The PDK used here is IHP SG13G2 with a modified .lib file: the timing, capacitance and power values were changed, while the .lef, .gds and wire RC files are unchanged. All results below are for the modified .lib, and differ from what the original PDK gives.

## config.mk

```make
export PLATFORM = ihp-sg13g2
export DESIGN_NAME = bram_stream_reader
export DESIGN_NICKNAME = d
export VERILOG_FILES = /design/src/rtl/bram_stream_pkg.sv /design/src/rtl/bram_stream_fifo.sv /design/src/rtl/bram_stream_reader.sv
export SDC_FILE = /design/constraint.sdc
export NUM_CORES = 1
export LEC_CHECK = 0
export BUFFER_PORTS_ARGS = -buffer_cell sg13g2_buf_2
export CAP_MARGIN = 20
export CORE_ASPECT_RATIO = 0.9
export CORE_UTILIZATION = 25
export CTS_CLUSTER_SIZE = 5
export DETAILED_ROUTE_END_ITERATION = 12
export LIB_FILES = /design/modified/sg13g2_stdcell_typ_1p20V_25C.lib
export PLACE_DENSITY = 0.46
export SYNTH_ARGS = -nofsm -noshare
export SYNTH_HDL_FRONTEND = slang
export SYNTH_SLANG_ARGS = --single-unit
```

## constraint.sdc

```tcl
create_clock -name clk -period 1.6 [get_ports clk]
set_clock_uncertainty 0.15 [all_clocks]
set_input_delay 0.32 -clock clk [delete_from_list [all_inputs] [get_ports clk]]
set_output_delay 0.32 -clock clk [all_outputs]
set_load 0.02 [all_outputs]
```

## src/rtl/bram_stream_pkg.sv

```systemverilog
`default_nettype none
// ----------------------------------------------------------------------------
// bram_stream_pkg: shared encodings, defaults and helpers for the BRAM reader.
// Rev 1.0
// ----------------------------------------------------------------------------
package bram_stream_pkg;

  localparam int DEF_INDEXWIDTH = 9;
  localparam int DEF_WIDTH      = 8;
  localparam int DEF_FIFO_DEPTH = 4;

  typedef enum logic [1:0] {
    ST_IDLE  = 2'd0,
    ST_RUN   = 2'd1,
    ST_DRAIN = 2'd2
  } state_e;

  function automatic int clog2(input int value);
    int r;
    int v;
    r = 0;
    v = value - 1;
    while (v > 0) begin
      r = r + 1;
      v = v >> 1;
    end
    return r;
  endfunction

endpackage
`default_nettype wire

```

## src/rtl/bram_stream_fifo.sv

```systemverilog
`default_nettype none
// ----------------------------------------------------------------------------
// bram_stream_fifo: synchronous FIFO with occupancy count (power-of-2 depth).
// Rev 1.0
// ----------------------------------------------------------------------------
module bram_stream_fifo
  import bram_stream_pkg::*;
#(
  parameter int WIDTH      = DEF_WIDTH,
  parameter int FIFO_DEPTH = DEF_FIFO_DEPTH,
  localparam int PTR_W     = clog2(FIFO_DEPTH)
) (
  input  logic             clk,
  input  logic             ssr,
  input  logic             push,
  input  logic [WIDTH-1:0] din,
  input  logic             pop,
  output logic [WIDTH-1:0] dout,
  output logic             full,
  output logic             empty,
  output logic [PTR_W:0]   count
);

  logic [WIDTH-1:0] mem_q [FIFO_DEPTH];
  logic [PTR_W-1:0] wr_ptr_q, wr_ptr_d;
  logic [PTR_W-1:0] rd_ptr_q, rd_ptr_d;
  logic [PTR_W:0]   count_q, count_d;
  logic             wr_en;
  logic             rd_en;

  assign full  = (count_q == (PTR_W+1)'(FIFO_DEPTH));
  assign empty = (count_q == '0);
  assign count = count_q;
  assign dout  = mem_q[rd_ptr_q];

  always_comb begin
    wr_en    = push && !full;
    rd_en    = pop && !empty;
    wr_ptr_d = wr_en ? wr_ptr_q + PTR_W'(1) : wr_ptr_q;
    rd_ptr_d = rd_en ? rd_ptr_q + PTR_W'(1) : rd_ptr_q;
    case ({wr_en, rd_en})
      2'b10:   count_d = count_q + (PTR_W+1)'(1);
      2'b01:   count_d = count_q - (PTR_W+1)'(1);
      default: count_d = count_q;
    endcase
  end

  always_ff @(posedge clk) begin
    if (ssr) begin
      wr_ptr_q <= '0;
      rd_ptr_q <= '0;
      count_q  <= '0;
    end else begin
      wr_ptr_q <= wr_ptr_d;
      rd_ptr_q <= rd_ptr_d;
      count_q  <= count_d;
    end
  end

  // Storage carries no reset; emptiness is tracked by count_q alone.
  always_ff @(posedge clk) begin
    if (wr_en) begin
      mem_q[wr_ptr_q] <= din;
    end
  end

endmodule
`default_nettype wire

```

## src/rtl/bram_stream_reader.sv

```systemverilog
`default_nettype none
// ----------------------------------------------------------------------------
// bram_stream_reader: credit-gated burst reader from one BRAM port to a stream.
// Optional BRAM_STREAM_LAST_EN adds m_last marking the final word of a burst.
// Rev 1.0
// ----------------------------------------------------------------------------
module bram_stream_reader
  import bram_stream_pkg::*;
#(
  parameter int INDEXWIDTH = DEF_INDEXWIDTH,
  parameter int WIDTH      = DEF_WIDTH,
  parameter int LENWIDTH   = INDEXWIDTH + 1,
  parameter int FIFO_DEPTH = DEF_FIFO_DEPTH
) (
  input  logic                  clk,
  input  logic                  ssr,
  input  logic                  start,
  input  logic [INDEXWIDTH-1:0] base_addr,
  input  logic [LENWIDTH-1:0]   len,
  output logic                  busy,
  output logic                  done,
  output logic                  bram_en,
  output logic                  bram_we,
  output logic                  bram_ssr,
  output logic [INDEXWIDTH-1:0] bram_addr,
  output logic [WIDTH-1:0]      bram_din,
  input  logic [WIDTH-1:0]      bram_dout,
  input  logic                  bram_dack,
  output logic                  m_valid,
  output logic [WIDTH-1:0]      m_data,
  input  logic                  m_ready
`ifdef BRAM_STREAM_LAST_EN
  ,
  output logic                  m_last
`endif
);

  localparam int CNT_W = clog2(FIFO_DEPTH) + 1;
  localparam logic [CNT_W:0] OCC_LIMIT = (CNT_W+1)'(FIFO_DEPTH);

  state_e                state_q, state_d;
  logic [LENWIDTH-1:0]   remaining_q, remaining_d;
  logic [INDEXWIDTH-1:0] addr_q, addr_d;
  logic                  inflight_q, inflight_d;
  logic                  zero_done_q, zero_done_d;

  logic [CNT_W-1:0]      fifo_count;
  logic                  fifo_full;
  logic                  fifo_empty;
  logic [CNT_W:0]        occupancy;
  logic                  issue;
  logic                  push;
  logic                  pop;
  logic                  last_pop;

`ifdef BRAM_STREAM_LAST_EN
  localparam int FIFO_W = WIDTH + 1;
  logic [FIFO_W-1:0] fifo_din;
  logic [FIFO_W-1:0] fifo_dout;
  // A word captured once nothing remains to issue is the burst's final word.
  assign fifo_din = {(remaining_q == '0), bram_dout};
  assign m_data   = fifo_dout[WIDTH-1:0];
  assign m_last   = m_valid && fifo_dout[WIDTH];
`else
  localparam int FIFO_W = WIDTH;
  logic [FIFO_W-1:0] fifo_din;
  logic [FIFO_W-1:0] fifo_dout;
  assign fifo_din = bram_dout;
  assign m_data   = fifo_dout;
`endif

  bram_stream_fifo #(
    .WIDTH      (FIFO_W),
    .FIFO_DEPTH (FIFO_DEPTH)
  ) u_fifo (
    .clk   (clk),
    .ssr   (ssr),
    .push  (push),
    .din   (fifo_din),
    .pop   (pop),
    .dout  (fifo_dout),
    .full  (fifo_full),
    .empty (fifo_empty),
    .count (fifo_count)
  );

  // Credit check: every issued read already owns a FIFO slot when it returns.
  assign occupancy = {1'b0, fifo_count} + {{CNT_W{1'b0}}, inflight_q};
  assign issue     = (state_q == ST_RUN) && (remaining_q != '0) && !fifo_full &&
                     (occupancy < OCC_LIMIT);
  assign push      = bram_dack && inflight_q;
  assign m_valid   = !fifo_empty;
  assign pop       = m_valid && m_ready;
  assign last_pop  = (state_q == ST_DRAIN) && !inflight_q &&
                     (fifo_count == CNT_W'(1)) && pop;

  assign busy      = (state_q != ST_IDLE) || zero_done_q;
  assign done      = zero_done_q || last_pop;
  assign bram_en   = issue;
  assign bram_addr = addr_q;
  assign bram_we   = 1'b0;
  assign bram_ssr  = 1'b0;
  assign bram_din  = '0;

  always_comb begin
    state_d     = state_q;
    remaining_d = remaining_q;
    addr_d      = addr_q;
    inflight_d  = issue;
    zero_done_d = 1'b0;
    case (state_q)
      ST_IDLE: begin
        if (start && !zero_done_q) begin
          addr_d      = base_addr;
          remaining_d = len;
          if (len == '0) begin
            zero_done_d = 1'b1;
          end else begin
            state_d = ST_RUN;
          end
        end
      end
      ST_RUN: begin
        if (issue) begin
          remaining_d = remaining_q - LENWIDTH'(1);
          addr_d      = addr_q + INDEXWIDTH'(1);
          if (remaining_q == LENWIDTH'(1)) begin
            state_d = ST_DRAIN;
          end
        end
      end
      ST_DRAIN: begin
        if (last_pop) begin
          state_d = ST_IDLE;
        end
      end
      default: state_d = ST_IDLE;
    endcase
  end

  always_ff @(posedge clk) begin
    if (ssr) begin
      state_q     <= ST_IDLE;
      remaining_q <= '0;
      addr_q      <= '0;
      inflight_q  <= 1'b0;
      zero_done_q <= 1'b0;
    end else begin
      state_q     <= state_d;
      remaining_q <= remaining_d;
      addr_q      <= addr_d;
      inflight_q  <= inflight_d;
      zero_done_q <= zero_done_d;
    end
  end

endmodule
`default_nettype wire

```

## ihp-sg13g2_excerpts/config.mk

```make
# From ihp-sg13g2/config.mk (excerpt)
# A value set with ?= is a default, which the design's own settings replace.
export DONT_USE_CELLS += \
sg13g2_lgcp_1 \
sg13g2_sighold \
sg13g2_slgcp_1 \
sg13g2_dfrbp_2
export IO_PLACER_V ?= Metal2
export IO_PLACER_H ?= Metal3
export CORE_MARGIN ?= 17.5
export PLACE_DENSITY ?= 0.65
export MIN_ROUTING_LAYER    ?= Metal2
export MAX_ROUTING_LAYER    ?= Metal5
```

## ihp-sg13g2_excerpts/tech.lef

```lef
# From ihp-sg13g2/lef/sg13g2_tech.lef (excerpt)
LAYER Metal2
  TYPE ROUTING ;
  DIRECTION VERTICAL ;
  PITCH 0.48 ;
  WIDTH 0.20 ;
END Metal2
LAYER Metal3
  TYPE ROUTING ;
  DIRECTION HORIZONTAL ;
  PITCH 0.42 ;
  WIDTH 0.20 ;
END Metal3
LAYER Metal4
  TYPE ROUTING ;
  DIRECTION VERTICAL ;
  PITCH 0.48 ;
  WIDTH 0.20 ;
END Metal4
LAYER Metal5
  TYPE ROUTING ;
  DIRECTION HORIZONTAL ;
  PITCH 0.42 ;
  WIDTH 0.20 ;
END Metal5
# From ihp-sg13g2/lef/sg13g2_stdcell.lef (excerpt)
SITE CoreSite
  CLASS CORE ;
  SIZE 0.48 BY 3.78 ;
END CoreSite
```

## ihp-sg13g2_excerpts/setRC.tcl

```tcl
# From ihp-sg13g2/setRC.tcl (excerpt)
# kohm/um and pF/um, for estimates until the routed wires are extracted.
set_layer_rc -layer Metal2 -resistance 2.53519E-03 -capacitance 1.69121E-04
set_layer_rc -layer Metal3 -resistance 1.54329E-03 -capacitance 1.82832E-04
set_layer_rc -layer Metal4 -resistance 6.31424E-04 -capacitance 1.66454E-04
set_layer_rc -layer Metal5 -resistance 6.84051E-04 -capacitance 8.57431E-05
set_wire_rc -signal -resistance 2.07259E-03 -capacitance 1.73072E-04
set_wire_rc -clock -resistance 2.48603E-03 -capacitance 1.44812E-04
```

## ihp-sg13g2_excerpts/modified/cells.lib

```liberty
/* modified .lib: these are not the original PDK's values */
/* An excerpt, not the whole library; the values are the modified ones that the flow read. Cells:
   for some kinds of gate, the type with the most total area after synthesis of run 1. It also
   covers part of the worst setup path after synthesis of run 1. Some of that path's arcs have their
   delay table, with only the index points near the path's slews and loads. Where several tables fit
   an arc's edges, the slowest sets its delay; tables that set no delay on this path are left out.
   Further tables are examples, with their first few index points only. Other cells, attributes and
   tables are omitted. */
/* /design/modified/sg13g2_stdcell_typ_1p20V_25C.lib (modified) */
library (sg13g2_stdcell_typ_1p20V_25C) {
  delay_model : table_lookup;
  capacitive_load_unit (1,pf);
  leakage_power_unit : "1pW";
  time_unit : "1ns";
  voltage_unit : "1V";
  nom_voltage : 1.2;
  power_lut_template (POWER_7x7ds1) {
    variable_1 : input_transition_time;
    variable_2 : total_output_net_capacitance;
  }
  lu_table_template (TIMING_DELAY_7x7ds1) {
    variable_1 : input_net_transition;
    variable_2 : total_output_net_capacitance;
  }
  power_lut_template (passive_POWER_7x1ds1) {
    variable_1 : input_transition_time;
  }
  cell (sg13g2_a21oi_1) {
    area : 9.072;
    cell_leakage_power : 107.608;
    pin (Y) {
      direction : "output";
      function : "!((A1*A2)+B1)";
      timing () {
        related_pin : "A2";
        timing_sense : negative_unate;
        timing_type : combinational;
        cell_fall (TIMING_DELAY_7x7ds1) {
          index_1 ("0.0186, 0.0966, 0.174");
          index_2 ("0.001, 0.0234");
          values ( \
            "0.0533462, 0.168656", \
            "0.0884807, 0.214211", \
            "0.111576, 0.253666" \
          );
        }
      }
      internal_power () {
        related_pin : "B1";
        rise_power (POWER_7x7ds1) {
          index_1 ("0.0186, 0.0966");
          index_2 ("0.001, 0.0234, 0.039");
          values ( \
            "0.00348355, 0.00417859, 0.00411448", \
            "0.00339122, 0.00379202, 0.00386662" \
          );
        }
      }
    }
    pin (A1) {
      direction : "input";
      capacitance : 0.0030742;
    }
    pin (A2) {
      direction : "input";
      capacitance : 0.00311048;
    }
    pin (B1) {
      direction : "input";
      capacitance : 0.00293586;
    }
  }
  cell (sg13g2_a22oi_1) {
    area : 10.8486;
    pin (Y) {
      direction : "output";
      function : "!((A1*A2)+(B1*B2))";
      timing () {
        related_pin : "B1";
        timing_sense : negative_unate;
        timing_type : combinational;
        when : "(A1 * !A2)";
        cell_rise (TIMING_DELAY_7x7ds1) {
          index_1 ("0.0186, 0.0966, 0.174");
          index_2 ("0.001, 0.0234");
          values ( \
            "0.0695549, 0.230928", \
            "0.106864, 0.274777", \
            "0.132313, 0.316753" \
          );
        }
      }
    }
    pin (A1) {
      direction : "input";
      capacitance : 0.00316568;
    }
    pin (A2) {
      direction : "input";
      capacitance : 0.0031576;
    }
    pin (B1) {
      direction : "input";
      capacitance : 0.00309863;
    }
    pin (B2) {
      direction : "input";
      capacitance : 0.0030757;
    }
  }
  cell (sg13g2_and2_1) {
    area : 9.072;
    cell_leakage_power : 90.8226;
    pin (X) {
      direction : "output";
      function : "(A*B)";
      timing () {
        related_pin : "A";
        timing_sense : positive_unate;
        timing_type : combinational;
        cell_rise (TIMING_DELAY_7x7ds1) {
          index_1 ("0.0186, 0.0966, 0.174");
          index_2 ("0.001, 0.0234");
          values ( \
            "0.0828719, 0.168853", \
            "0.123109, 0.210306", \
            "0.149514, 0.237744" \
          );
        }
      }
    }
    pin (A) {
      direction : "input";
      capacitance : 0.00239001;
    }
    pin (B) {
      direction : "input";
      capacitance : 0.00238395;
    }
  }
  cell (sg13g2_buf_1) {
    area : 7.2576;
    cell_leakage_power : 94.8726;
    pin (X) {
      direction : "output";
      function : "A";
    }
    pin (A) {
      direction : "input";
      capacitance : 0.00210495;
    }
  }
  cell (sg13g2_buf_2) {
    area : 9.072;
    pin (X) {
      direction : "output";
      function : "A";
      timing () {
        related_pin : "A";
        timing_sense : positive_unate;
        timing_type : combinational;
        cell_rise (TIMING_DELAY_7x7ds1) {
          index_1 ("0.174, 0.3294");
          index_2 ("0.001, 0.0468");
          values ( \
            "0.134216, 0.217089", \
            "0.174183, 0.261877" \
          );
        }
      }
    }
    pin (A) {
      direction : "input";
      capacitance : 0.00243591;
    }
  }
  cell (sg13g2_dfrbpq_1) {
    area : 48.9888;
    cell_leakage_power : 668.776;
    pin (Q) {
      direction : "output";
      function : "IQ";
      timing () {
        related_pin : "CLK";
        timing_sense : non_unate;
        timing_type : rising_edge;
        cell_rise (TIMING_DELAY_7x7ds1) {
          index_1 ("0.0186, 0.0966, 0.174");
          index_2 ("0.001, 0.0234, 0.039");
          values ( \
            "0.134428, 0.190538, 0.22779", \
            "0.166739, 0.223344, 0.260695", \
            "0.188815, 0.245315, 0.282657" \
          );
        }
      }
    }
    pin (CLK) {
      direction : "input";
      capacitance : 0.00224344;
      internal_power () {
        rise_power (passive_POWER_7x1ds1) {
          index_1 ("0.0186, 0.0966, 0.174");
          values ( \
            "0.0183377, 0.0176964, 0.0177403" \
          );
        }
      }
    }
    pin (D) {
      direction : "input";
      capacitance : 0.00114989;
    }
    pin (RESET_B) {
      direction : "input";
      capacitance : 0.00412019;
    }
    ff (IQ,IQN) {
      clear : "RESET_B'";
      clocked_on : "CLK";
      next_state : "D";
    }
  }
  cell (sg13g2_inv_1) {
    area : 5.4432;
    cell_leakage_power : 57.9629;
    pin (Y) {
      direction : "output";
      function : "!(A)";
      timing () {
        related_pin : "A";
        timing_sense : negative_unate;
        timing_type : combinational;
        cell_rise (TIMING_DELAY_7x7ds1) {
          index_1 ("0.0186, 0.0966");
          index_2 ("0.001, 0.0234, 0.039");
          values ( \
            "0.0152179, 0.0628237, 0.0948214", \
            "0.0294767, 0.0942605, 0.127533" \
          );
        }
      }
    }
    pin (A) {
      direction : "input";
      capacitance : 0.00289612;
    }
  }
  cell (sg13g2_mux2_1) {
    area : 18.144;
    cell_leakage_power : 162.584;
    pin (X) {
      direction : "output";
      function : "(!S*A0)+(S*A1)";
      timing () {
        related_pin : "A0";
        timing_sense : positive_unate;
        timing_type : combinational;
        cell_rise (TIMING_DELAY_7x7ds1) {
          index_1 ("0.0186, 0.0966");
          index_2 ("0.001, 0.0234");
          values ( \
            "0.0614324, 0.116346", \
            "0.0890472, 0.144219" \
          );
        }
      }
      internal_power () {
        related_pin : "S";
        rise_power (POWER_7x7ds1) {
          index_1 ("0.0186, 0.0966, 0.174");
          index_2 ("0.001, 0.0234");
          values ( \
            "0.011709, 0.0122", \
            "0.0115912, 0.0120573", \
            "0.011551, 0.0119257" \
          );
        }
      }
    }
    pin (A0) {
      direction : "input";
      capacitance : 0.00280836;
    }
    pin (A1) {
      direction : "input";
      capacitance : 0.00291346;
    }
    pin (S) {
      direction : "input";
      capacitance : 0.00510081;
    }
  }
  cell (sg13g2_nand2_1) {
    area : 7.2576;
    cell_leakage_power : 71.4961;
    pin (Y) {
      direction : "output";
      function : "!(A*B)";
      timing () {
        related_pin : "A";
        timing_sense : negative_unate;
        timing_type : combinational;
        cell_rise (TIMING_DELAY_7x7ds1) {
          index_1 ("0.0186, 0.0966, 0.174");
          index_2 ("0.001, 0.0234, 0.039");
          values ( \
            "0.0188559, 0.072094, 0.10798", \
            "0.0362756, 0.107496, 0.144662", \
            "0.0449688, 0.135546, 0.17715" \
          );
        }
      }
    }
    pin (A) {
      direction : "input";
      capacitance : 0.00320338;
    }
    pin (B) {
      direction : "input";
      capacitance : 0.00330571;
    }
  }
  cell (sg13g2_nor2b_1) {
    area : 9.072;
    pin (Y) {
      direction : "output";
      function : "!(A+!B_N)";
      timing () {
        related_pin : "B_N";
        timing_sense : positive_unate;
        timing_type : combinational;
        cell_rise (TIMING_DELAY_7x7ds1) {
          index_1 ("0.0186, 0.0966, 0.174");
          index_2 ("0.001, 0.0234");
          values ( \
            "0.0589503, 0.166623", \
            "0.0864518, 0.194328", \
            "0.104131, 0.212155" \
          );
        }
      }
    }
    pin (A) {
      direction : "input";
      capacitance : 0.00289425;
    }
    pin (B_N) {
      direction : "input";
      capacitance : 0.00224327;
    }
  }
  cell (sg13g2_nor3_1) {
    area : 9.072;
    cell_leakage_power : 57.0505;
    pin (Y) {
      direction : "output";
      function : "!(A+B+C)";
    }
    pin (A) {
      direction : "input";
      capacitance : 0.00298087;
    }
    pin (B) {
      direction : "input";
      capacitance : 0.00299204;
    }
    pin (C) {
      direction : "input";
      capacitance : 0.00286977;
    }
  }
  cell (sg13g2_o21ai_1) {
    area : 9.072;
    cell_leakage_power : 94.98;
    pin (Y) {
      direction : "output";
      function : "!((A1+A2)*B1)";
      timing () {
        related_pin : "B1";
        timing_sense : negative_unate;
        timing_type : combinational;
        when : "(!A1 * A2)";
        cell_fall (TIMING_DELAY_7x7ds1) {
          index_1 ("0.0186, 0.0966");
          index_2 ("0.001, 0.0234, 0.039");
          values ( \
            "0.0345017, 0.141726, 0.214344", \
            "0.0579901, 0.186343, 0.260054" \
          );
        }
      }
    }
    pin (A1) {
      direction : "input";
      capacitance : 0.00374242;
    }
    pin (A2) {
      direction : "input";
      capacitance : 0.00370807;
    }
    pin (B1) {
      direction : "input";
      capacitance : 0.00356269;
    }
  }
  cell (sg13g2_or2_1) {
    area : 9.072;
    cell_leakage_power : 106.852;
    pin (X) {
      direction : "output";
      function : "(A+B)";
      timing () {
        related_pin : "A";
        timing_sense : positive_unate;
        timing_type : combinational;
        cell_rise (TIMING_DELAY_7x7ds1) {
          index_1 ("0.0186, 0.0966, 0.174");
          index_2 ("0.001, 0.0234, 0.039");
          values ( \
            "0.042275, 0.0917557, 0.124331", \
            "0.0701478, 0.120021, 0.152636", \
            "0.0881227, 0.138648, 0.171232" \
          );
        }
      }
    }
    pin (A) {
      direction : "input";
      capacitance : 0.00234531;
    }
    pin (B) {
      direction : "input";
      capacitance : 0.00218226;
    }
  }
  cell (sg13g2_tiehi) {
    area : 7.2576;
    cell_leakage_power : 74.9053;
    pin (L_HI) {
      direction : "output";
      function : "1";
    }
  }
  cell (sg13g2_xnor2_1) {
    area : 14.5152;
    cell_leakage_power : 188.924;
    pin (Y) {
      direction : "output";
      function : "!(A^B)";
      timing () {
        related_pin : "A";
        timing_sense : non_unate;
        timing_type : combinational;
        cell_rise (TIMING_DELAY_7x7ds1) {
          index_1 ("0.0186, 0.0966, 0.174");
          index_2 ("0.001, 0.0234");
          values ( \
            "0.055484, 0.190143", \
            "0.0835766, 0.222955", \
            "0.101028, 0.251294" \
          );
        }
      }
    }
    pin (A) {
      direction : "input";
      capacitance : 0.00444121;
    }
    pin (B) {
      direction : "input";
      capacitance : 0.00401976;
    }
  }
}
```

The following results are with the modified .lib, not the original.
# Use of the excerpt's cells after synthesis of run 1
# synth_cell_usage
lib_cell	n	total_area_um2
dfrbpq_1	64	3135.3
mux2_1	32	580.6
a21oi_1	26	235.9
o21ai_1	23	208.7
buf_1	23	166.9
nand2_1	20	145.2
nor3_1	15	136.1
and2_1	10	90.7
or2_1	9	81.6
a22oi_1	7	75.9
inv_1	12	65.3
nor2b_1	5	45.4
xnor2_1	2	29.0
buf_2	2	18.1
tiehi	1	7.3
other types (19)	87	1221.1
all cells	338	6243.1

# Cell delays on the worst setup path before layout of run 1
# Ideal clock, no wire load.
# synth_launch
path_type	input to register
input_arrival_ns	0.3200
# synth_path_arcs
lib_cell	pins	edges	in_slew_ns	fanout	load_pF	arc_delay_ns	t_out_ns
nor2b_1	B_N to Y	rise to rise	0.0000	5	0.0153	0.1210	0.4410
a21oi_1	A2 to Y	rise to fall	0.1171	2	0.0060	0.1234	0.5643
a22oi_1	B1 to Y	fall to rise	0.0834	5	0.0156	0.2093	0.7737
buf_2	A to X	rise to rise	0.2099	10	0.0327	0.2016	0.9753
o21ai_1	B1 to Y	rise to fall	0.0923	1	0.0030	0.0680	1.0433
a221oi_1	B1 to Y	fall to rise	0.0605	1	0.0011	0.1355	1.1788
# synth_capture
t_arrival_ns	1.1788
t_required_ns	1.3272
setup_slack_ns	0.1484

The following results are with the modified .lib, not the original.
==> flow_summary_export.csv, run 1 <==
group,metric,value,unit
status,status,"finished, violations left",
status,violations,"fanout limit",
critical_path,endpoint_kind,"output port",
synthesis,yosysSeqAreaShare,50.2,%
layout,nets,524,
drt,dr_wl_metal3,6150,um
layout,final_common_cell,"tiehi",
critical_path,cp.required,1130,ps
pwr,powerDensity,1120,nW/um^2
drt,drc,0,
drt,route.metal4.wl,127,um
cts,cts_buffer_depth,2,
layout,fin_area,8130,um^2
critical_path,ff2ff_path_depth,7,
critical_path,worst-path-max-fanout,5,
min_path,min_path_type,"in2reg",
drt,drt-pass1-iter-count,4,
pwr,ir_drop,14.0,mV
sta,finalSetupViolations,0,
layout,insertedDiodeCount,0,
critical_path,crit_path_start,"remaining_q[2]",
run,maxCapViolCount,0,
floorplan,die_w,202,um
sta,slew_headroom,89.6,%
sta,drv_fanout,1,
pwr,p_leak,1.34,uW
floorplan,taps,0,
critical_path,crit_arrival,1050,ps
global_route,antenna_found_initial,0,
placement,post-dp-hpwl,9660,um
cts,cts_tree,"done",
sta,fin_tns_setup,0,ps
drt,drt-metal2-wl,6510,um
synthesis,netlist_area,6240,um^2
sta,period_share,95.2,%
global_route,first_global_vias,3037,
critical_path,timing.rr.start,"remaining_q[1]",
synthesis,synth.distinct_cells,34,
sta,timing.hold.ws,37.3,ps
layout,drive_gt1_share,22.2,%
global_route,grt.overflow.total,0,
floorplan,rows,39,
cts,clk_latency,330,ps
sta,hold_viol_final,0,
layout,fin_cells,490,
sta,period_needed,1520,ps
global_route,grt_use_total,4.84,%
cts,cts_buffers,17,
min_path,min_from,"bram_dout[3]",
min_path,hold_path_depth,2,
critical_path,worstSetupStartpointType,"register",
placement,placed_cell_area,7260,um^2
drt,num_vias,2802,
floorplan,core-area,24500,um^2
layout,layout_common_cells,"tiehi (64), buf_2 (62), dfrbpq_1 (58), mux2_1 (32), a21oi_1 (26)",
sta,rsz0062_at_grt,"true",
placement,gp_congestion,0.567,
critical_path,path_class,"reg2out",
synthesis,synth_largest_area_cell,"dfrbpq_1",
sta,clock.fmax,656,MHz
drt,antenna_left,0,
cts,htree_levels,4,
drt,top_layer,"Metal5",
drt,wl_per_cell,26.1,um
drt,via_per_inst,5.72,
synthesis,synth_top_area_share,50.2,%
synthesis,synthCells,338,
drt,drt_wl_total,12800,um
synthesis,synth_seq_cells,64,
drt,drt-initial-drc-count,106,
cts,cts_num_sinks,64,
layout,syn_to_final_growth,30.2,%
floorplan,die_area,37300,um^2
synthesis,synth.area.top_cells,"dfrbpq_1 (50%), mux2_1 (9.3%), mux4_1 (4.9%)",
cts,root_buffer,"buf_8",
floorplan,initial_core_util,25.5,%
sta,finalMaxSlewViolations,0,
placement,io_buffers,52,
floorplan,die_y,185,um
cts,cts.clk_slew.worst_paths,30,ps
global_route,grt_max_degree,17,
global_route,grt_pass1_wl,20100,um
floorplan,ios,63,
placement,dpl.cell_count,467,
sta,tightest_slew,261,ps
synthesis,yosys_warnings,1,
synthesis,syn_avg_cell_area,18.5,um^2
layer usage:
layer,global-route usage (%),up-vias
Metal3,8.60,42
Metal5,0,-
Metal2,11.0,1266
Metal1,-,1488
Metal4,0,6
sequential cells by signal, summed over array words and instances (netlist names), named ones only:
signal,cells
bram_addr,9
inflight_q,1
remaining_q,10
state_q,2
u_fifo.count,3
u_fifo.mem_q,32
u_fifo.rd_ptr_q,2
u_fifo.wr_ptr_q,2
zero_done_q,1
area by class of cell:
class | count | area, um^2
Clock buffer | 17 | 749
Inverter | 12 | 67.1
Tie cell | 74 | 537
Sequential cell | 64 | 3150
Fill cell | 1616 | 16400
Timing Repair Buffer | 91 | 827
Multi-Input combinational cell | 232 | 2800
worst max-delay path, cell delays in order (launching register included):
cell	delay (ps)
dfrbpq_2	180
nor4_2	140
nand3_1	130
and2_2	180
buf_8	100
cell usage after synthesis:
cell type	count
nand2_1	20
o21ai_1	23
nor3_1	15
and3_1	3
a21oi_2	10
or4_2	1
a21o_1	8
nand3_1	11
nor2b_1	5
buf_8	2
nor2_1	15
tielo	1
mux4_1	8
buf_4	1
nor4_1	5
nand2b_1	7
and4_1	2
nand3b_1	2
tiehi	1
mux2_1	32
buf_1	23
nor4_2	2
nand4_1	2
a221oi_1	4
buf_2	2
inv_1	12
xnor2_1	2
or3_1	1
or2_1	9
a22oi_1	7
dfrbpq_1	64
and2_1	10
a21oi_1	26
xor2_1	2
per-stage QoR:
stage               worst slack (ps)  power (uW)  util (%)
floorplan                        148        6100         -
global placement                49.8        6680      29.7
detailed placement              36.2        6680      29.7
CTS                             1.81        9090      32.8
global route                   -11.9        9480      33.2
finish                          76.5        9130      33.2
where the power goes:
group          internal [uW]  switching, uW
clock network           1840            530
logic                   1160            968
registers               4420            208
total                   7420           1710
logic make-up (layout without fill, tap and decap cells):
group	Yosys count	in the layout	share of synthesized area, %
AO/OA/AOI/OAI	78	78	13.2
flip-flops	64	64	50.2
buffers and inverters	40	120	5.00
AND/OR/NAND/NOR	110	110	16.2
other	2	74	0.233
XOR/XNOR	4	4	0.930
multiplexers	40	40	14.2
final timing paths:
check / slack [ps] / end
setup reg to reg: 140 / bram_addr[8]
setup / recovery: 80 / bram_en
hold reg to reg: 110 / u_fifo.mem_q[3][7]
hold / removal: 40 / u_fifo.mem_q[3][3]
timing repair:
item	in CTS	in global routing
gates cloned	0	0
pin swaps	1	6
setup endpoints to repair	4	5
hold buffers	0	0
setup buffers	2	4
resized for setup	5	12
No activity file was read; power rests on OpenSTA's default activity.
==> inputs of run 2 (changes only) <==
--- a/config.mk
+++ b/config.mk
@@ -5,6 +5,7 @@
 export SDC_FILE = /design/constraint.sdc
 export NUM_CORES = 1
 export LEC_CHECK = 0
+export ABC_AREA = 1
 export BUFFER_PORTS_ARGS = -buffer_cell sg13g2_buf_2
 export CAP_MARGIN = 20
 export CORE_ASPECT_RATIO = 0.9
@@ -12,7 +13,7 @@
 export CTS_CLUSTER_SIZE = 5
 export DETAILED_ROUTE_END_ITERATION = 12
 export LIB_FILES = /design/modified/sg13g2_stdcell_typ_1p20V_25C.lib
-export PLACE_DENSITY = 0.46
+export PLACE_DENSITY = 0.47
 export SYNTH_ARGS = -nofsm -noshare
 export SYNTH_HDL_FRONTEND = slang
 export SYNTH_SLANG_ARGS = --single-unit
==> constraint.sdc (replaced) <==
create_clock -name clk -period 1.3 [get_ports clk]
set_clock_uncertainty 0.15 [all_clocks]
set_input_delay 0.26 -clock clk [delete_from_list [all_inputs] [get_ports clk]]
set_output_delay 0.26 -clock clk [all_outputs]
set_load 0.02 [all_outputs]
The following results are with the modified .lib, not the original.
==> flow_summary_export.csv, run 2 <==
group,metric,value,unit
synthesis,netlist_area,6560,um^2
status,violations,"fanout limit, setup timing",
global_route,grt_use_total,4.67,%
cts,root_buffer,"buf_8",
sta,hold_viol_final,0,
drt,drc,0,
floorplan,die_y,189,um
placement,dpl.cell_count,612,
layout,fin_area,9010,um^2
floorplan,taps,0,
cts,cts_buffers,17,
drt,via_per_inst,5.05,
floorplan,rows,40,
layout,insertedDiodeCount,0,
synthesis,synth_top_area_share,47.8,%
layout,largest-register,"u_fifo.mem_q",
synthesis,ys_top_cells_by_count,"nand2_1 (93), nor2_1 (83), dfrbpq_1 (64)",
layout,fin_util,35.0,%
synthesis,ys.flop_type,"dfrbpq_1",
global_route,grt_max_degree,17,
synthesis,post-synth-top-count-cell,"nand2_1",
placement,io_buffers,52,
synthesis,yosysSeqAreaShare,47.8,%
placement,placed_cell_area,7700,um^2
sta,period_share,114,%
min_path,min_path_type,"in2reg",
sta,period_needed,1480,ps
cts,htree_levels,4,
global_route,grt.overflow.total,0,
cts,cts_tree,"done",
cts,cts.clk_slew.worst_paths,30,ps
floorplan,ios,63,
layout,drive_gt1_share,23.3,%
synthesis,synth_largest_area_cell,"dfrbpq_1",
layout,final_common_cell,"nand2_1",
placement,gp_congestion,0.500,
floorplan,initial_core_util,25.5,%
cts,cts_num_sinks,64,
min_path,hold_path_depth,2,
drt,antenna_left,0,
global_route,first_global_vias,3440,
critical_path,worstSetupStartpointType,"register",
layout,layout_common_cells,"nand2_1 (83), nor2_1 (75), tiehi (64), buf_2 (61), dfrbpq_1 (55)",
global_route,grt_pass1_wl,20800,um
status,status,"finished, violations left",
critical_path,crit_arrival,1070,ps
critical_path,cp.required,890,ps
sta,finalMaxSlewViolations,0,
layout,syn_to_final_growth,37.3,%
cts,clk_latency,320,ps
critical_path,path_class,"reg2out",
floorplan,core-area,25800,um^2
sta,slew_headroom,92.8,%
sta,finalSetupViolations,9,
pwr,powerDensity,1450,nW/um^2
cts,cts_buffer_depth,2,
floorplan,die_w,206,um
synthesis,synth.distinct_cells,28,
synthesis,synthCells,484,
sta,tightest_slew,179,ps
synthesis,syn_avg_cell_area,13.6,um^2
global_route,antenna_found_initial,0,
placement,place_ws,-9.17,ps
layout,nets,695,
drt,num_vias,3338,
run,maxCapViolCount,0,
sta,rsz0062_at_grt,"true",
critical_path,ff2ff_path_depth,11,
pwr,p_leak,1.36,uW
layout,largest_reg_flops,32,
drt,drt-initial-drc-count,101,
drt,wl_per_cell,20.4,um
floorplan,die_area,38800,um^2
sta,drv_fanout,1,
synthesis,yosys_warnings,1,
drt,drt-pass1-iter-count,4,
pwr,ir_drop,14.5,mV
layout,fin_cells,661,
sta,clock.fmax,675,MHz
critical_path,endpoint_kind,"output port",
drt,drt_wl_total,13500,um
placement,post-dp-hpwl,10200,um
synthesis,synth_seq_cells,64,
synthesis,synth.area.top_cells,"dfrbpq_1 (48%), nand2_1 (10%), nor2_1 (9.2%)",
critical_path,worst-path-max-fanout,7,
layout,nFillCells,1742,
sta,setup_ws,-181,ps
[run 2: cell types whose count changed in the layout (fill, tap and decap cells not counted), moves of 9 or more]
| cell | previous run | this run |
|---|---|---|
| a21oi_1 | 26 | 17 |
| inv_1 | 11 | 38 |
| buf_8 | 3 | 14 |
| nand2_2 | 1 | 15 |
| dlygate4sd3_1 | 0 | 9 |
| nand2_1 | 19 | 83 |
| o21ai_1 | 23 | 52 |
| nor2b_1 | 4 | 29 |
| nor2_2 | 0 | 12 |
| or2_1 | 9 | 0 |
| nor2_1 | 15 | 75 |
| mux2_1 | 32 | 1 |
[run 2: final timing paths]
check                                         from            endpoint  slack [ps]
worst min register to register  u_fifo.mem_q[1][0]  u_fifo.mem_q[1][0]         110
worst max-delay path                      register           m_data[2]        -180
worst min-delay path                           ssr          state_q[0]          20
worst max register to register          state_q[1]        bram_addr[2]          60
[run 2: logic make-up (layout without fill, tap and decap cells)]
kind of cell	count (synthesis)	after routing	synth area share, %
compound gates	78	78	10.8
xor+xnor	5	5	1.11
buf+inv	73	178	7.55
other cells	2	74	0.221
simple gates	261	261	32.2
mux	1	1	0.277
flops	64	64	47.8
[run 2: power breakdown]
group | switching [uW] | total (uW) | internal (uW)
clock | 644 | 2910 | 2260
combinational | 1900 | 4050 | 2150
sequential | 299 | 6060 | 5760
total | 2850 | 13000 | 10200
[run 2: layer usage]
metal	track usage, %	up-vias	wire [um]
Metal5	0	-	0
Metal4	0	0	225
Metal3	8.25	38	6240
Metal2	10.6	1449	6990
Metal1	-	1851	-
[run 2: cell type report]
class | count | area, um^2 | share of cell area [%]
Multi-Input combinational cell | 345 | 3040 | 33.7
Inverter | 45 | 269 | 2.98
Sequential cell | 64 | 3150 | 35.0
Timing Repair Buffer | 116 | 1260 | 14.0
Tie cell | 74 | 537 | 5.96
Clock buffer | 17 | 749 | 8.32
[run 2: repair_timing]
action	4_1_cts	5_1_grt
setup buffers	11	14
hold endpoints to repair	9	0
gates resized for setup	35	22
cloned	0	0
endpoints found under the setup margin	10	30
pin swaps	13	15
hold buffers	9	0
[run 2: metrics by stage]
| stage | TNS, ps | total power, uW | hold slack (ps) |
|---|---|---|---|
| after floorplan | 0 | 8510 | 86.6 |
| final | -1050 | 13000 | 18.5 |
| after CTS | -1310 | 12900 | 4.44 |
| after global routing | -1890 | 13600 | 8.27 |
| after detailed placement | -9.17 | 9620 | 101 |
| after global placement | 0 | 9610 | 97.1 |
[run 2: worst max-delay path, cell delays in order (launching register included)]
cell	delay (ps)
dfrbpq_2	220
buf_1	110
o21ai_1	80
o21ai_1	160
buf_2	170
==> inputs of run 3 (changes only) <==
--- a/config.mk
+++ b/config.mk
@@ -9,11 +9,11 @@
 export BUFFER_PORTS_ARGS = -buffer_cell sg13g2_buf_2
 export CAP_MARGIN = 20
 export CORE_ASPECT_RATIO = 0.9
-export CORE_UTILIZATION = 25
+export CORE_UTILIZATION = 52
 export CTS_CLUSTER_SIZE = 5
 export DETAILED_ROUTE_END_ITERATION = 12
 export LIB_FILES = /design/modified/sg13g2_stdcell_typ_1p20V_25C.lib
-export PLACE_DENSITY = 0.47
+export PLACE_DENSITY = 0.83
 export SYNTH_ARGS = -nofsm -noshare
 export SYNTH_HDL_FRONTEND = slang
 export SYNTH_SLANG_ARGS = --single-unit
The following results are with the modified .lib, not the original.
==> flow_summary_export.csv, run 3 (synthesized netlist as in run 2, its figures left out) <==
group,metric,value,unit
layout,fin_area,8930,um^2
global_route,grt_max_degree,17,
sta,slew_headroom,89.6,%
sta,finalMaxSlewViolations,0,
cts,htree_levels,4,
critical_path,critPathSlowestCell,"dfrbpq_2",
cts,cts_num_sinks,64,
cts,cts_tree,"done",
global_route,antenna_found_initial,0,
status,violations,"fanout limit, setup timing",
layout,drive_gt1_share,23.6,%
floorplan,rows,27,
critical_path,path_cells,"buf_8 > a21oi_2 > o21ai_1 > o21ai_1 > buf_2",
layout,largest_reg_flops,32,
sta,period_share,112,%
global_route,grt.overflow.total,0,
global_route,top_usage_layer,"Metal2",
layout,layout_common_cells,"nand2_1 (82), nor2_1 (76), tiehi (64), buf_2 (64), dfrbpq_1 (56)",
drt,drt-initial-drc-count,275,
floorplan,initial_core_util,54.4,%
drt,route.metal4.wl,858,um
global_route,grt_pass1_wl,21800,um
status,status,"finished, violations left",
layout,largest-register,"u_fifo.mem_q",
layout,multiInputGateArea,3050,um^2
layout,nFillCells,509,
cts,cts_buffer_depth,2,
floorplan,taps,0,
sta,setup_ws,-161,ps
sta,clock.fmax,685,MHz
cts,clk_latency,370,ps
critical_path,crit_arrival,1050,ps
cts,root_buffer,"buf_4",
critical_path,worst-path-max-fanout,8,
sta,tightest_slew,260,ps
layout,insertedDiodeCount,0,
critical_path,path_class,"reg2out",
placement,gp_congestion,0.534,
critical_path,max_stage_delay,200,ps
floorplan,core-area,12100,um^2
drt,wl_per_cell,21.4,um
floorplan,die_w,153,um
placement,placed_cell_area,7650,um^2
drt,drt-metal2-wl,7800,um
pwr,p_leak,0.301,uW
layout,syn_to_final_growth,36.1,%
drt,dr_wl_metal3,5840,um
layout,final_common_cell,"nand2_1",
min_path,hold_path_depth,6,
placement,io_buffers,52,
drt,drt-pass1-iter-count,4,
critical_path,cp.required,890,ps
sta,finalSetupViolations,11,
sta,fin_tns_setup,-1320,ps
sta,drv_fanout,1,
sta,period_needed,1460,ps
critical_path,ff2ff_path_depth,11,
drt,drt_wl_total,14500,um
floorplan,die_area,21700,um^2
drt,drc,0,
pwr,ir_drop,27.6,mV
sta,hold_viol_final,0,
placement,post-dp-hpwl,9830,um
floorplan,ios,63,
critical_path,crit_top_cell,"o21ai_1",
global_route,use_metal4,0.344,%
drt,antenna_left,0,
placement,place_ws,26.0,ps
layout,nets,712,
cts,cts.clk_slew.worst_paths,30,ps
global_route,grt_use_total,8.64,%
cts,cts_buffers,17,
drt,num_vias,3672,
run,maxCapViolCount,0,
global_route,grt_use_metal2,22.2,%
critical_path,worstSetupStartpointType,"register",
floorplan,die_y,142,um
critical_path,endpoint_kind,"output port",
drt,via_per_inst,5.42,
global_route,first_global_vias,3661,
min_path,min_path_type,"in2reg",
layout,ff_latch_area,3150,um^2
pwr,powerDensity,1360,nW/um^2
pwr,total_power,12100,uW
sta,rsz0062_at_grt,"true",
global_route,use_metal3,13.3,%
-- run 3: cell count changes in the layout (fill, tap and decap cells not counted), moves of 3 or more --
cell,before,now
buf_16,16,0
buf_2,61,64
buf_8,14,31
dlygate4sd3_1,9,22
nor2b_1,29,26
nor2b_2,4,7
-- run 3: final cells by class --
cell class | count | area share [%]
clock buffer | 17 | 4.39
multi-input combinational | 345 | 34.1
timing repair buffer | 133 | 17.2
sequential | 64 | 35.3
inverter | 45 | 2.95
tie | 74 | 6.01
-- run 3: worst paths after layout --
path	slack, ps	to	startpoint
max	-160	m_data[1]	register
min	10	zero_done_q	len[4]
max reg2reg	0	remaining_q[7]	state_q[1]
min reg2reg	110	u_fifo.mem_q[1][2]	u_fifo.mem_q[1][2]
-- run 3: critical path, delay by kind of cell, from the launching register on --
family | cells | cell delay (ps)
compound gates | 3 | 230
buf+inv | 2 | 270
flops | 1 | 200
-- run 3: routing by layer --
layer   vias up  share of wire (%)
Metal1     1887                  -
Metal3      126                 40
Metal4        0                5.9
Metal2     1659                 54
Metal5        -                  0
-- run 3: where the power goes --
group	switching (uW)	total [uW]	internal, uW
combinational	2100	4460	2370
sequential	315	6060	5750
clock	472	1610	1140
total	2880	12100	9250
-- run 3: through the flow --
stage,util (%),cells,hold WS [ps]
after CTS,71.3,663,7.31
after global placement,63.5,614,96.2
final,74.1,678,11.0
after detailed placement,63.5,614,101
after global routing,74.1,678,9.41
after floorplan,-,556,86.6
-- run 3: what timing repair did --
| item | CTS | global route |
|---|---|---|
| pin swaps | 15 | 8 |
| setup endpoints to repair | 11 | 49 |
| hold buffers | 14 | 9 |
| hold endpoints to repair | 40 | 1 |
| gates resized for setup | 42 | 32 |
| setup buffers | 18 | 9 |
